<file path="src/rtl/adc_pkg.sv">
`default_nettype none
// ============================================================================
// Module      : adc_pkg
// Description : Shared types and default constants for the multi-channel
//               SPI ADC capture block (capture FSM states, sample word type).
// Revision    : 1.0 - initial release
// ============================================================================
package adc_pkg;

  localparam int ADC_DATA_WIDTH = 16;
  localparam int ADC_NUM_CH     = 4;

  typedef logic [ADC_DATA_WIDTH-1:0] sample_t;

  typedef enum logic [1:0] {
    IDLE    = 2'd0,
    CONVERT = 2'd1,
    SHIFT   = 2'd2,
    WRITE   = 2'd3
  } adc_cap_state_t;

endpackage
`default_nettype wire

</file>
<file path="src/rtl/adc_shift_reg.sv">
`default_nettype none
// ============================================================================
// Module      : adc_shift_reg
// Description : Serial-in / parallel-out register for one ADC channel.
//               Shifts MSB first (new bit enters at bit 0).
// Ports       : clk, rst (sync, active-low), clr (sync clear),
//               shift_en (shift sdi in this cycle), sdi (serial bit),
//               q (parallel sample, DATA_WIDTH >= 2)
// Revision    : 1.0 - initial release
// ============================================================================
module adc_shift_reg
  import adc_pkg::*;
#(
  parameter int DATA_WIDTH = ADC_DATA_WIDTH
) (
  input  logic                  clk,
  input  logic                  rst,
  input  logic                  clr,
  input  logic                  shift_en,
  input  logic                  sdi,
  output logic [DATA_WIDTH-1:0] q
);

  logic [DATA_WIDTH-1:0] r_q;

  always_ff @(posedge clk) begin
    if (!rst || clr) begin
      r_q <= '0;
    end else if (shift_en) begin
      r_q <= {r_q[DATA_WIDTH-2:0], sdi};
    end
  end

  assign q = r_q;

endmodule
`default_nettype wire

</file>
<file path="src/rtl/adc_spi_capture.sv">
`default_nettype none
// ============================================================================
// Module      : adc_spi_capture
// Description : Periodic capture from a simultaneous-sampling SPI ADC with one
//               SDO line per channel. Each frame: conversion pulse, serial
//               read-out of all channels in parallel, then one FIFO word per
//               clk for channels 0..NUM_CH-1. Never stalls: words offered
//               while fifo_full is high are dropped and flagged in overrun.
// Ports       : clk, rst (sync, active-low), enable, clr_status, test_mode,
//               adc_cnv, adc_sclk, adc_sdo[NUM_CH], fifo_data, fifo_write,
//               fifo_full, overrun, timing_err, frame_count[31:0]
// Options     : `define ADC_TEST_PATTERN_EN enables the test_mode pattern
//               {channel index, frame_count low bits}; otherwise test_mode
//               is ignored.
// Revision    : 1.0 - initial release
// ============================================================================
module adc_spi_capture
  import adc_pkg::*;
#(
  parameter int DATA_WIDTH    = ADC_DATA_WIDTH,
  parameter int NUM_CH        = ADC_NUM_CH,
  parameter int CLK_DIV       = 4,
  parameter int CONV_CYCLES   = 30,
  parameter int SAMPLE_PERIOD = 500
) (
  input  logic                  clk,
  input  logic                  rst,
  input  logic                  enable,
  input  logic                  clr_status,
  input  logic                  test_mode,
  output logic                  adc_cnv,
  output logic                  adc_sclk,
  input  logic [NUM_CH-1:0]     adc_sdo,
  output logic [DATA_WIDTH-1:0] fifo_data,
  output logic                  fifo_write,
  input  logic                  fifo_full,
  output logic                  overrun,
  output logic                  timing_err,
  output logic [31:0]           frame_count
);

  localparam int c_per_w   = (SAMPLE_PERIOD > 1) ? $clog2(SAMPLE_PERIOD) : 1;
  localparam int c_cnt_max = (CONV_CYCLES > CLK_DIV) ? CONV_CYCLES : CLK_DIV;
  localparam int c_cnt_w   = $clog2(c_cnt_max + 1);
  localparam int c_half_w  = $clog2(2 * DATA_WIDTH);
  localparam int c_k_w     = (NUM_CH > 1) ? $clog2(NUM_CH) : 1;

  adc_cap_state_t        r_state, w_state_nxt;
  logic [c_per_w-1:0]    r_period;
  logic [c_cnt_w-1:0]    r_cnt;
  logic [c_half_w-1:0]   r_half;
  logic [c_k_w-1:0]      r_k;
  logic                  r_cnv, r_sclk, r_overrun, r_timing_err;
  logic [DATA_WIDTH-1:0] r_data_hold;
  logic [31:0]           r_frame_count;

  logic w_tick, w_frame_start, w_div_done, w_conv_done, w_last_half;
  logic w_shift_en, w_last_word, w_fifo_write;
  logic [DATA_WIDTH-1:0] w_samples [NUM_CH];
  logic [DATA_WIDTH-1:0] w_word;

  // Period counter: held at 0 while disabled so the first enabled cycle ticks.
  always_ff @(posedge clk) begin
    if (!rst || !enable) begin
      r_period <= '0;
    end else if (r_period == c_per_w'(SAMPLE_PERIOD - 1)) begin
      r_period <= '0;
    end else begin
      r_period <= r_period + c_per_w'(1);
    end
  end

  assign w_tick        = enable && (r_period == '0);
  assign w_frame_start = w_tick && (r_state == IDLE);
  assign w_div_done    = (r_cnt == c_cnt_w'(CLK_DIV - 1));
  assign w_conv_done   = (r_cnt == c_cnt_w'(CONV_CYCLES - 1));
  assign w_last_half   = (r_half == c_half_w'(2 * DATA_WIDTH - 1));

  always_ff @(posedge clk) begin
    if (!rst) begin
      r_state <= IDLE;
    end else begin
      r_state <= w_state_nxt;
    end
  end

  always_comb begin
    w_state_nxt  = r_state;
    w_shift_en   = 1'b0;
    w_last_word  = 1'b0;
    w_fifo_write = 1'b0;
    case (r_state)
      IDLE:    if (w_tick) w_state_nxt = CONVERT;
      CONVERT: if (w_conv_done) w_state_nxt = SHIFT;
      SHIFT: begin
        if (w_div_done) begin
          // Data is taken on the cycle SCLK is driven 0->1.
          w_shift_en = !r_sclk;
          if (w_last_half) w_state_nxt = WRITE;
        end
      end
      WRITE: begin
        w_fifo_write = !fifo_full;
        if (r_k == c_k_w'(NUM_CH - 1)) begin
          w_last_word = 1'b1;
          w_state_nxt = IDLE;
        end
      end
      default: w_state_nxt = IDLE;
    endcase
  end

  // Datapath: phase counters, SPI pins, status and output hold.
  always_ff @(posedge clk) begin
    if (!rst) begin
      r_cnt         <= '0;
      r_half        <= '0;
      r_k           <= '0;
      r_cnv         <= 1'b0;
      r_sclk        <= 1'b0;
      r_data_hold   <= '0;
      r_frame_count <= '0;
      r_overrun     <= 1'b0;
      r_timing_err  <= 1'b0;
    end else begin
      r_cnv <= (w_state_nxt == CONVERT);
      case (r_state)
        IDLE: begin
          r_cnt  <= '0;
          r_half <= '0;
          r_k    <= '0;
          r_sclk <= 1'b0;
        end
        CONVERT: r_cnt <= w_conv_done ? '0 : r_cnt + c_cnt_w'(1);
        SHIFT: begin
          if (w_div_done) begin
            r_cnt  <= '0;
            r_sclk <= !r_sclk;
            r_half <= w_last_half ? '0 : r_half + c_half_w'(1);
          end else begin
            r_cnt <= r_cnt + c_cnt_w'(1);
          end
        end
        WRITE: begin
          r_k         <= w_last_word ? '0 : r_k + c_k_w'(1);
          r_data_hold <= w_word;
          if (w_last_word) r_frame_count <= r_frame_count + 32'd1;
        end
        default: r_cnt <= '0;
      endcase

      // Sticky flags: a set event in the same cycle beats clr_status.
      if (r_state == WRITE && fifo_full) r_overrun <= 1'b1;
      else if (clr_status)               r_overrun <= 1'b0;

      if (w_tick && r_state != IDLE) r_timing_err <= 1'b1;
      else if (clr_status)           r_timing_err <= 1'b0;
    end
  end

  for (genvar gi = 0; gi < NUM_CH; gi++) begin : g_ch
    adc_shift_reg #(
      .DATA_WIDTH (DATA_WIDTH)
    ) u_shift_reg (
      .clk      (clk),
      .rst      (rst),
      .clr      (w_frame_start),
      .shift_en (w_shift_en),
      .sdi      (adc_sdo[gi]),
      .q        (w_samples[gi])
    );
  end

`ifdef ADC_TEST_PATTERN_EN
  localparam int c_ch_bits = $clog2(NUM_CH);
  logic [DATA_WIDTH-1:0] w_pattern;
  assign w_pattern = (DATA_WIDTH'(r_k) << (DATA_WIDTH - c_ch_bits))
                   | (r_frame_count[DATA_WIDTH-1:0] & ({DATA_WIDTH{1'b1}} >> c_ch_bits));
  assign w_word = test_mode ? w_pattern : w_samples[r_k];
`else
  logic w_unused_test_mode;
  assign w_unused_test_mode = test_mode;
  assign w_word = w_samples[r_k];
`endif

  assign adc_cnv     = r_cnv;
  assign adc_sclk    = r_sclk;
  assign fifo_write  = w_fifo_write;
  assign fifo_data   = (r_state == WRITE) ? w_word : r_data_hold;
  assign overrun     = r_overrun;
  assign timing_err  = r_timing_err;
  assign frame_count = r_frame_count;

endmodule
`default_nettype wire

</file>
<file path="config.mk">
export PLATFORM = asap7
export DESIGN_NAME = adc_spi_capture
export DESIGN_NICKNAME = d
export VERILOG_FILES = /design/src/rtl/adc_pkg.sv /design/src/rtl/adc_shift_reg.sv /design/src/rtl/adc_spi_capture.sv
export SDC_FILE = /design/constraint.sdc
export NUM_CORES = 1
export LEC_CHECK = 0
export CAP_MARGIN = 20
export CORE_MARGIN = 1.2
export CORE_UTILIZATION = 35
export CORNER = TC
export CTS_CLUSTER_DIAMETER = 40
export CTS_CLUSTER_SIZE = 10
export DETAILED_ROUTE_END_ITERATION = 16
export DONT_BUFFER_PORTS = 1
export GPL_TIMING_DRIVEN = 0
export PLACE_DENSITY = 0.51
export SKIP_LAST_GASP = 1
export SLEW_MARGIN = 40
export SYNTH_ARGS = -nofsm -noshare
export SYNTH_HDL_FRONTEND = slang
export SYNTH_SLANG_ARGS = --single-unit
</file>
<file path="constraint.sdc">
# times in ps, capacitances in fF
create_clock -name clk -period 446 [get_ports clk]
set_input_delay 89.2 -clock clk [delete_from_list [all_inputs] [get_ports clk]]
set_output_delay 89.2 -clock clk [all_outputs]
set_load 5 [all_outputs]
</file>
==> results of run 1 <==
[worst max-delay path: cells and delay by family (launching register included)]
| family | cells | cell delay (ps) |
|---|---|---|
| and+or+nand+nor | 1 | 49 |
| AOI/OAI and AO/OA | 1 | 42 |
| buffers and inverters | 2 | 94 |
| DFF | 1 | 66 |
[sequential cells by signal, indices dropped and copies added, names as in the netlist]
name	flops
overrun	1
g_ch.u_shift_reg.q	64
r_k	2
timing_err	1
r_data_hold	16
r_cnt	5
r_half	5
r_state	2
frame_count	32
adc_sclk	1
adc_cnv	1
r_period	9
[what timing repair did]
action / CTS / global route
cloned: 0 / 0
hold buffers: 0 / 0
setup endpoints to repair: 4 / 3
gates resized for setup: 1 / 2
[worst min-delay path by stage]
stage / startpoint / end / slack (ps) / cells after the start
global route: clr_status / timing_err / 14 / 2
global placement: frame_count[19] / frame_count[19] / 65 / 1
finish: clr_status / timing_err / 17 / 2
floorplan: frame_count[19] / frame_count[19] / 59 / 1
CTS: clr_status / timing_err / 16 / 2
detailed placement: frame_count[19] / frame_count[19] / 66 / 1
[cell usage in the layout (no fill, tap or decap), types with 10 or more instances in the layout]
cell type and instances:
OR4x1 14, INVx1 110, OAI21x1 17, BUFx2 41
OR3x1 38, OR2x2 15, OA21x2 25, NAND2x1 115
AND3x1 28, DFFHQNx1 139, OA211x2 111, AND2x2 31
BUFx10 16, NOR2x1 12, AO21x1 10
[kinds of logic (layout without fill, tap and decap cells)]
logic type	after synthesis	in the layout	synth area share
xor gates and xnor gates	9	9	0.0154
DFF	139	139	0.431
buffers and inverters	157	189	0.0878
AOI/OAI and AO/OA	171	171	0.206
and+or+nand+nor	270	270	0.259
[report_power, final]
group | internal, mW | switching, mW
clock network | 0.225 | 0.172
registers | 0.371 | 0.00108
logic | 0.00621 | 0.0125
total | 0.602 | 0.186
[area by class of cell]
cell class	count	area (µm²)	share of cell area
clock buffers	21	4.48	0.0432
flip-flops and latches	139	40.5	0.391
inverters	111	4.87	0.0470
clock inverters	11	1.57	0.0152
plain buffers	46	3.43	0.0331
well taps	120	3.50	0.0338
multi-input cells	450	45.2	0.436
[stage by stage]
stage	worst slack (ps)	cell area [µm²]	instances	hold WS, ps	utilization
after floorplan	115	94.0	746	59.3	-
after global placement	91.4	97.5	866	65.4	0.369
after detailed placement	88.9	97.5	866	65.8	0.369
after CTS	11.1	104	898	16.4	0.392
after global routing	0.309	104	898	13.8	0.392
final	18.0	104	898	16.6	0.392
[metal layers]
metal	wire length (µm)	part of all wire
M2	872	0.42
M3	993	0.48
M4	117	0.057
M5	75	0.036
M6	0	0
M7	0	0
==> results.sh, run 1 <==
export IMPL_vias=6514
export IMPL_yosysMostFrequentCell="DFFHQNx1"
export IMPL_port_buffers=0
export IMPL_drt_initial_drc_count=197
export IMPL_htree_levels=4
export IMPL_ys_warn_count=1
export IMPL_crit_start="r_state[1]"
export IMPL_r2r_start="r_k[0]"
export IMPL_gr_usage_m4=0.0187
export IMPL_hp_class="in -> reg"
export IMPL_ant_nets=0
export IMPL_async_flop_share=0
export IMPL_cts_buffer_depth=2
export IMPL_grt_pass1_vias=6082
export IMPL_die_area_um2=353
export IMPL_core_um2=264
export IMPL_crit_chain="BUFx2 -> NOR2x1 -> BUFx2 -> OA21x2"
export IMPL_clk_insertion_delay_late_ps=86
export IMPL_max_vdd_ir_drop_mv=2.37
export IMPL_cp_required_ps=357
export IMPL_cts_setup_buffers=0
export IMPL_leakagePower_nw=105
export IMPL_fill_cells=1290
export IMPL_crit_fanout=10
export IMPL_place_congestion=0.557
export IMPL_clkTransAtPathRegs_ps=19
export IMPL_crit_slowest_cell="DFFHQNx1"
export IMPL_die_w_um=18.8
export IMPL_finalHoldViolations=0
export IMPL_viasPerCell=7.25
export IMPL_reg2reg_to="frame_count[23]"
export IMPL_die_h_um=18.8
export IMPL_wl_per_cell_um=2.29
export IMPL_worst_path_most_repeated_cell="BUFx2"
export IMPL_power_total_mw=0.788
export IMPL_max_slew_margin=0.701
export IMPL_synthCells=746
export IMPL_ios=63
export IMPL_grt_pass1_wl_um=3160
export IMPL_rows=60
export IMPL_skew_ps=6.69
export IMPL_area_delta_synth_final_pct=10.2
export IMPL_dp_final_hpwl_um=1520
export IMPL_min_period_over_period=0.960
export IMPL_rrSetupSlack_ps=92
export IMPL_reg2reg_depth=7
export IMPL_synth_cell_type_count=25
export IMPL_totalWireLength_um=2060
export IMPL_maxCapViolCount=0
export IMPL_clock_root_buffer="BUFx4"
export IMPL_startpoint_type="flop"
export IMPL_setup_worst_path_end="fifo_data[7]"
export IMPL_track_usage=0.0706
export IMPL_worstSetupEndpointType="primary output"
export IMPL_overflow=0
export IMPL_setup_viol=0
export IMPL_clock_fmax_mhz=2340
export IMPL_crit_arrival_ps=339
export IMPL_slew_viol_final=0
export IMPL_drt_pass1_iterations=4
export IMPL_grt_max_degree=17
export IMPL_start_util=0.356
export IMPL_yosysTopAreaCell="DFFHQNx1"
export IMPL_synth_area_top_cells="DFFHQNx1 43%, OA211x2 14%, NAND2x1 11%, INVx1 5.2%, OR3x1 3.5%"
export IMPL_busiest_layer="M2"
export IMPL_yosys_area_top_type_share=0.431
export IMPL_status="finished, final reports clean"
export IMPL_cts_tree="done"
export IMPL_numClockSinks=139
export IMPL_post_route_drc_count=0
export IMPL_finalCriticalPeriod_ps=428
export IMPL_yosys_top_cells_count="139 x DFFHQNx1, 115 x NAND2x1, 111 x INVx1, 111 x OA211x2, 43 x BUFx2"
export IMPL_n_antenna_cell=0
export IMPL_power_density_mw_per_mm2=7600
export IMPL_tightest_slew_ps=95.6
export IMPL_syn_avg_cell_area_um2=0.126
export IMPL_drive_above_1_share=0.350
export IMPL_path_class="reg -> out"
export IMPL_seq_area_frac_synth=0.431
export IMPL_fin_setup_tns_ps=0
export IMPL_netlist_area_um2=94.0
export IMPL_grt_util_m2=0.162
export IMPL_synth_seq_cells=139
export IMPL_nets=775
export IMPL_ys_dominant_reg_cell="DFFHQNx1"
export IMPL_rsz0062_at_grt="false"
export IMPL_m3_usage=0.143
export IMPL_cts_inserted_buffers=17
export IMPL_synth_nets=756
export IMPL_cp_slowest_stage_delay_ps=66
Power figures use the tool's default switching activity.
==> run 2: changes to the inputs <==
Settings changed: BUFFER_PORTS_ARGS set to -buffer_cell BUFx3_ASAP7_75t_R, DONT_BUFFER_PORTS 1 to not set, PLACE_DENSITY 0.51 to 0.54.
==> run 2 against run 1 <==
Effect of this change:
- combinational power is 13% higher
- non-clock buffer count is 61 higher
- worst hold slack better by 16 ps
- power is 4.1% lower
- sequential cell count stayed put
- largest power group is now sequential cells
==> results.sh, run 2 (synthesis gave the netlist of run 1 again) <==
export IMPL_path_buf_inv=4
export IMPL_cp_top_family="buffers and inverters"
export IMPL_core_um2=264
export IMPL_slew_viol_final=0
export IMPL_numClockSinks=139
export IMPL_crit_chain="BUFx3 -> INVx2 -> BUFx3 -> OA211x2 -> OR3x1 -> OA21x2 -> BUFx3"
export IMPL_overflow=0
export IMPL_cp_required_ps=357
export IMPL_tightest_slew_ps=98.3
export IMPL_track_usage=0.0689
export IMPL_cts_setup_buffers=0
export IMPL_largest_reg_flops=64
export IMPL_finalNonFillerCells=958
export IMPL_max_slew_margin=0.693
export IMPL_crit_arrival_ps=343
export IMPL_cts_hold_buf=0
export IMPL_startpoint_type="flop"
export IMPL_cts_buffer_depth=2
export IMPL_skew_ps=7.35
export IMPL_rows=60
export IMPL_hp_class="in -> reg"
export IMPL_crit_slowest_cell="DFFHQNx1"
export IMPL_rsz0062_at_grt="false"
export IMPL_maxCapViolCount=0
export IMPL_leakagePower_nw=116
export IMPL_worstSetupEndpointType="primary output"
export IMPL_htree_levels=4
export IMPL_crit_fanout=10
export IMPL_grt_max_degree=17
export IMPL_place_congestion=0.555
export IMPL_vias=6516
export IMPL_die_w_um=18.8
export IMPL_n_antenna_cell=0
export IMPL_dp_final_hpwl_um=1460
export IMPL_post_route_drc_count=0
export IMPL_whs_ps=32.6
export IMPL_port_buffers=61
export IMPL_finalHoldViolations=0
export IMPL_clk_insertion_delay_late_ps=87
export IMPL_finalCriticalPeriod_ps=433
export IMPL_max_vdd_ir_drop_mv=2.56
export IMPL_drt_initial_drc_count=170
export IMPL_viasPerCell=6.80
export IMPL_die_h_um=18.8
export IMPL_grt_pass1_wl_um=3070
export IMPL_clkTransAtPathRegs_ps=16
export IMPL_cts_inserted_buffers=17
export IMPL_area_delta_synth_final_pct=15.2
export IMPL_fill_cells=1343
export IMPL_layout_common_cells="139 x DFFHQNx1, 115 x NAND2x1, 111 x OA211x2"
export IMPL_clock_fmax_mhz=2310
export IMPL_cts_tree="done"
export IMPL_path_class="reg -> out"
export IMPL_grt_pass1_vias=5981
export IMPL_ant_nets=0
export IMPL_power_total_mw=0.755
export IMPL_drt_pass1_iterations=4
export IMPL_dp_slack_ps=75.9
export IMPL_setup_viol=0
export IMPL_clock_root_buffer="BUFx4"
export IMPL_nets=836
export IMPL_drive_above_1_share=0.397
export IMPL_final_common_cell="DFFHQNx1"
export IMPL_worst_path_most_repeated_cell="BUFx3"
export IMPL_power_density_mw_per_mm2=6980
export IMPL_start_util=0.356
export IMPL_cp_slowest_stage_delay_ps=53
export IMPL_fin_ws_ps=13.4
export IMPL_min_period_over_period=0.970
export IMPL_placedCellCount=927
export IMPL_totalWireLength_um=1980
export IMPL_wl_per_cell_um=2.07
export IMPL_die_area_um2=353
export IMPL_ios=63
export IMPL_status="finished, final reports clean"
run 2: cell count changes in the layout (fill, tap and decap cells not counted):
cell | before | now
BUFx10 | 16 | 19
BUFx3 | 5 | 68
INVx5 | 5 | 4
INVx3 | 1 | 3
BUFx2 | 41 | 38
CKINVDCx5p33 | 2 | 1
NOR2x1 | 12 | 11
BUFx24 | 2 | 0
NOR2x2 | 0 | 1
INVx6 | 3 | 2
run 2: stage by stage:
stage           util  instance area [µm²]  setup TNS (ps)
2_1_floorplan      -                 94.0               0
5_1_grt        0.410                  108               0
6_report       0.410                  108               0
3_3_place_gp   0.389                  103               0
3_5_place_dp   0.389                  103               0
4_1_cts        0.409                  108           -1.51
run 2: worst min-delay path, cell delays in order:
cell and delay [ps]:
BUFx3 12, INVx1 7, AO32x1 23
run 2: routing by layer:
metal	GRT usage	wire [µm]	vias up
M4	0.0192	119	56
M7	0	0	-
M1	-	-	2675
M6	0	0	0
M3	0.135	953	277
M2	0.165	859	3506
M5	0.0162	46	2
run 2: where the power goes:
group          switching [mW]  total (mW)  internal, mW
Combinational          0.0131      0.0211       0.00797
Sequential            0.00110       0.372         0.371
Clock                   0.160       0.362         0.201
Total                   0.175       0.755         0.581
run 2: final cells by class:
cell class                 instances  area [µm²]  area share
multi-input combinational        450        45.3       0.418
sequential                       139        40.5       0.374
timing repair buffer              61        5.34      0.0493
inverter                         111        4.87      0.0450
clock buffer                      21        4.10      0.0378
buffer                            46        3.50      0.0323
tap                              120        3.50      0.0323
clock inverter                    10        1.18      0.0109
run 2: worst paths after layout:
check	depth (start not counted)	end	start	slack [ps]
max	7	fifo_data[14]	r_k[1]	13
max reg2reg	7	frame_count[23]	r_k[0]	91
min	3	timing_err	clr_status	33
min reg2reg	1	frame_count[19]	frame_count[19]	67
run 2: timing repair:
item | 4_1_cts | 5_1_grt
resized for setup | 3 | 5
setup endpoints to repair | 15 | 16
endpoints found under the hold margin | 0 | 0
==> run 3: changes to the inputs <==
Settings changed: ABC_AREA set to 1, PLACE_DENSITY 0.54 to 0.53.
==> run 3 against run 2 <==
Effect of this change:
- synthesized cell count up 20%
- critical path depth down 1
- cell area up 14%
- combinational power up 48%
- synthesized area up 15%
- power up 6.5%
- routed wire length up 15%
- final cell count up 17%
- clock power up 10%
- sequential cell count unchanged
==> results.sh, run 3 <==
export IMPL_leakagePower_nw=122
export IMPL_yosysMostFrequentCell="INVx1"
export IMPL_crit_chain="NOR2x2 -> INVx1 -> BUFx3 -> BUFx4f -> AOI22x1 -> BUFx3"
export IMPL_clkTransAtPathRegs_ps=14
export IMPL_die_h_um=20.0
export IMPL_syn_avg_cell_area_um2=0.121
export IMPL_grt_max_degree=17
export IMPL_largest_reg_flops=64
export IMPL_power_density_mw_per_mm2=6540
export IMPL_final_common_cell="INVx1"
export IMPL_startpoint_type="flop"
export IMPL_drt_initial_drc_count=170
export IMPL_wl_m4_um=109
export IMPL_final_util=0.407
export IMPL_overflow=0
export IMPL_n_antenna_cell=0
export IMPL_drive_above_1_share=0.273
export IMPL_totalWireLength_um=2270
export IMPL_worstSetupEndpointType="primary output"
export IMPL_skew_ps=6.24
export IMPL_viasPerCell=6.50
export IMPL_switchingPower_mw=0.171
export IMPL_clock_root_buffer="BUFx4"
export IMPL_tightest_slew_ps=71.1
export IMPL_cts_tree="done"
export IMPL_seqPwrFrac=0.464
export IMPL_drt_pass1_iterations=4
export IMPL_cp_slowest_stage_delay_ps=72
export IMPL_cts_setup_buffers=0
export IMPL_ys_warn_count=1
export IMPL_async_flop_share=0
export IMPL_numClockSinks=139
export IMPL_hp_class="in -> reg"
export IMPL_clk_insertion_delay_late_ps=86
export IMPL_dr_wl_m3_um=1070
export IMPL_finalCriticalPeriod_ps=430
export IMPL_vias=7265
export IMPL_top_layer="M5"
export IMPL_grt_pass1_wl_um=3580
export IMPL_cp_required_ps=357
export IMPL_yosysTopAreaCell="DFFHQNx1"
export IMPL_clock_fmax_mhz=2320
export IMPL_crit_arrival_ps=341
export IMPL_wl_per_cell_um=2.03
export IMPL_max_vdd_ir_drop_mv=2.77
export IMPL_internal_power_mw=0.634
export IMPL_finalHoldViolations=0
export IMPL_setup_viol=0
export IMPL_port_buffers=61
export IMPL_htree_levels=4
export IMPL_status="finished, final reports clean"
export IMPL_synth_area_top_cells="DFFHQNx1 37%, AOI21x1 8.5%, NAND2x1 8.1%, NOR2x1 6.1%, INVx1 5.7%"
export IMPL_synth_seq_cells=139
export IMPL_yosys_area_top_type_share=0.375
export IMPL_maxCapViolCount=0
export IMPL_slew_viol_final=0
export IMPL_crit_cells=6
export IMPL_area_delta_synth_final_pct=13.7
export IMPL_min_period_over_period=0.965
export IMPL_synth_cell_type_count=33
export IMPL_synthCells=897
export IMPL_place_congestion=0.539
export IMPL_layout_common_cells="141 x INVx1, 137 x DFFHQNx1, 100 x NAND2x1"
export IMPL_min_path_cells=3
export IMPL_post_route_drc_count=0
export IMPL_whs_ps=33.9
export IMPL_rows=64
export IMPL_fill_cells=1519
export IMPL_cts_inserted_buffers=17
export IMPL_seq_area_frac_synth=0.375
export IMPL_reg2reg_depth=9
export IMPL_synth_nets=907
export IMPL_start_util=0.358
export IMPL_netlist_area_um2=108
export IMPL_dp_final_hpwl_um=1700
export IMPL_crit_fanout=10
export IMPL_fin_ws_ps=15.7
export IMPL_ys_dominant_reg_cell="DFFHQNx1"
export IMPL_max_slew_margin=0.778
export IMPL_grt_pass1_vias=6831
export IMPL_die_area_um2=399
export IMPL_p_comb_frac=0.039
export IMPL_ant_nets=0
export IMPL_wl_m2_um=1050
export IMPL_clockPowerShare=0.497
export IMPL_worst_path_most_repeated_cell="BUFx3"
export IMPL_path_buf_inv=4
export IMPL_fin_setup_tns_ps=0
export IMPL_ios=63
export IMPL_cp_top_family="buffers and inverters"
export IMPL_track_usage=0.0698
export IMPL_yosys_top_cells_count="142 x INVx1, 139 x DFFHQNx1, 100 x NAND2x1"
export IMPL_path_class="reg -> out"
export IMPL_nets=987
export IMPL_core_um2=302
export IMPL_swShare=0.212
export IMPL_crit_slowest_cell="DFFHQNx2"
export IMPL_die_w_um=20.0
export IMPL_dp_slack_ps=76.3
export IMPL_cts_buffer_depth=2
export IMPL_rsz0062_at_grt="false"
[run 3: changes by cell type in the layout (fill, tap and decap cells not counted), sizes merged, moves of 14 or more]
cell   previous run  this run
OA21             25        57
OA211           111         4
AOI22             0        16
INV             120       148
AOI21             3        79
OR2              15         1
OAI21            17        31
OR3              38        68
NOR2             12        82
[run 3: tightest hold or removal path: stages]
cell and delay [ps]:
BUFx3 14, NOR2x1 8, AO22x1 20
[run 3: worst paths after layout]
path / end / startpoint / slack [ps]
max: fifo_data[12] / r_state[0] / 16
min reg2reg: frame_count[30] / frame_count[30] / 53
min: timing_err / clr_status / 34
max reg2reg: g_ch[0].u_shift_reg.q[0] / r_state[0] / 135
[run 3: timing repair]
item,in CTS,in global routing
gates resized for setup,5,0
gates cloned,0,0
hold buffers,0,0
pin swaps,0,1
setup endpoints to repair,8,1
[run 3: cells by family (layout without fill, tap and decap cells)]
group | count (synthesis) | in the layout | share of synthesized area
AO/OA/AOI/OAI | 213 | 213 | 0.224
XOR/XNOR | 3 | 3 | 0.00445
AND/OR/NAND/NOR | 346 | 346 | 0.301
flip-flops | 139 | 139 | 0.375
buffers and inverters | 196 | 288 | 0.0962
[run 3: cell type report]
type,instances,area [µm²],share of cell area
Multi-Input combinational cell,562,57.3,0.466
Sequential cell,139,40.6,0.330
Inverter,146,6.47,0.0526
Clock buffer,29,5.50,0.0447
Timing Repair Buffer,61,5.34,0.0434
Buffer,50,3.99,0.0325
Tap cell,128,3.73,0.0303
Clock inverter,2,0.146,0.00119
[run 3: power by group through the flow]
stage / registers [mW] / logic [mW] / clock network, mW
global route: 0.373 / 0.0332 / 0.417
detailed placement: 0.385 / 0.0316 / 0
finish: 0.374 / 0.0312 / 0.400
CTS: 0.374 / 0.0316 / 0.404
floorplan: 0.385 / 0.0248 / 0
global placement: 0.386 / 0.0316 / 0
[run 3: routing by layer]
| metal | global-route usage | vias up |
|---|---|---|
| M7 | 0 | - |
| M6 | 0 | 0 |
| M5 | 0.0153 | 0 |
| M4 | 0.0235 | 46 |
| M3 | 0.132 | 200 |
| M2 | 0.169 | 3993 |
| M1 | - | 3026 |
[run 3: stage by stage]
step | cells | cell area [µm²] | power, mW
floorplan | 897 | 108 | 0.410
global placement | 1086 | 117 | 0.417
detailed placement | 1086 | 117 | 0.417
CTS | 1117 | 123 | 0.810
global route | 1117 | 123 | 0.823
finish | 1117 | 123 | 0.805
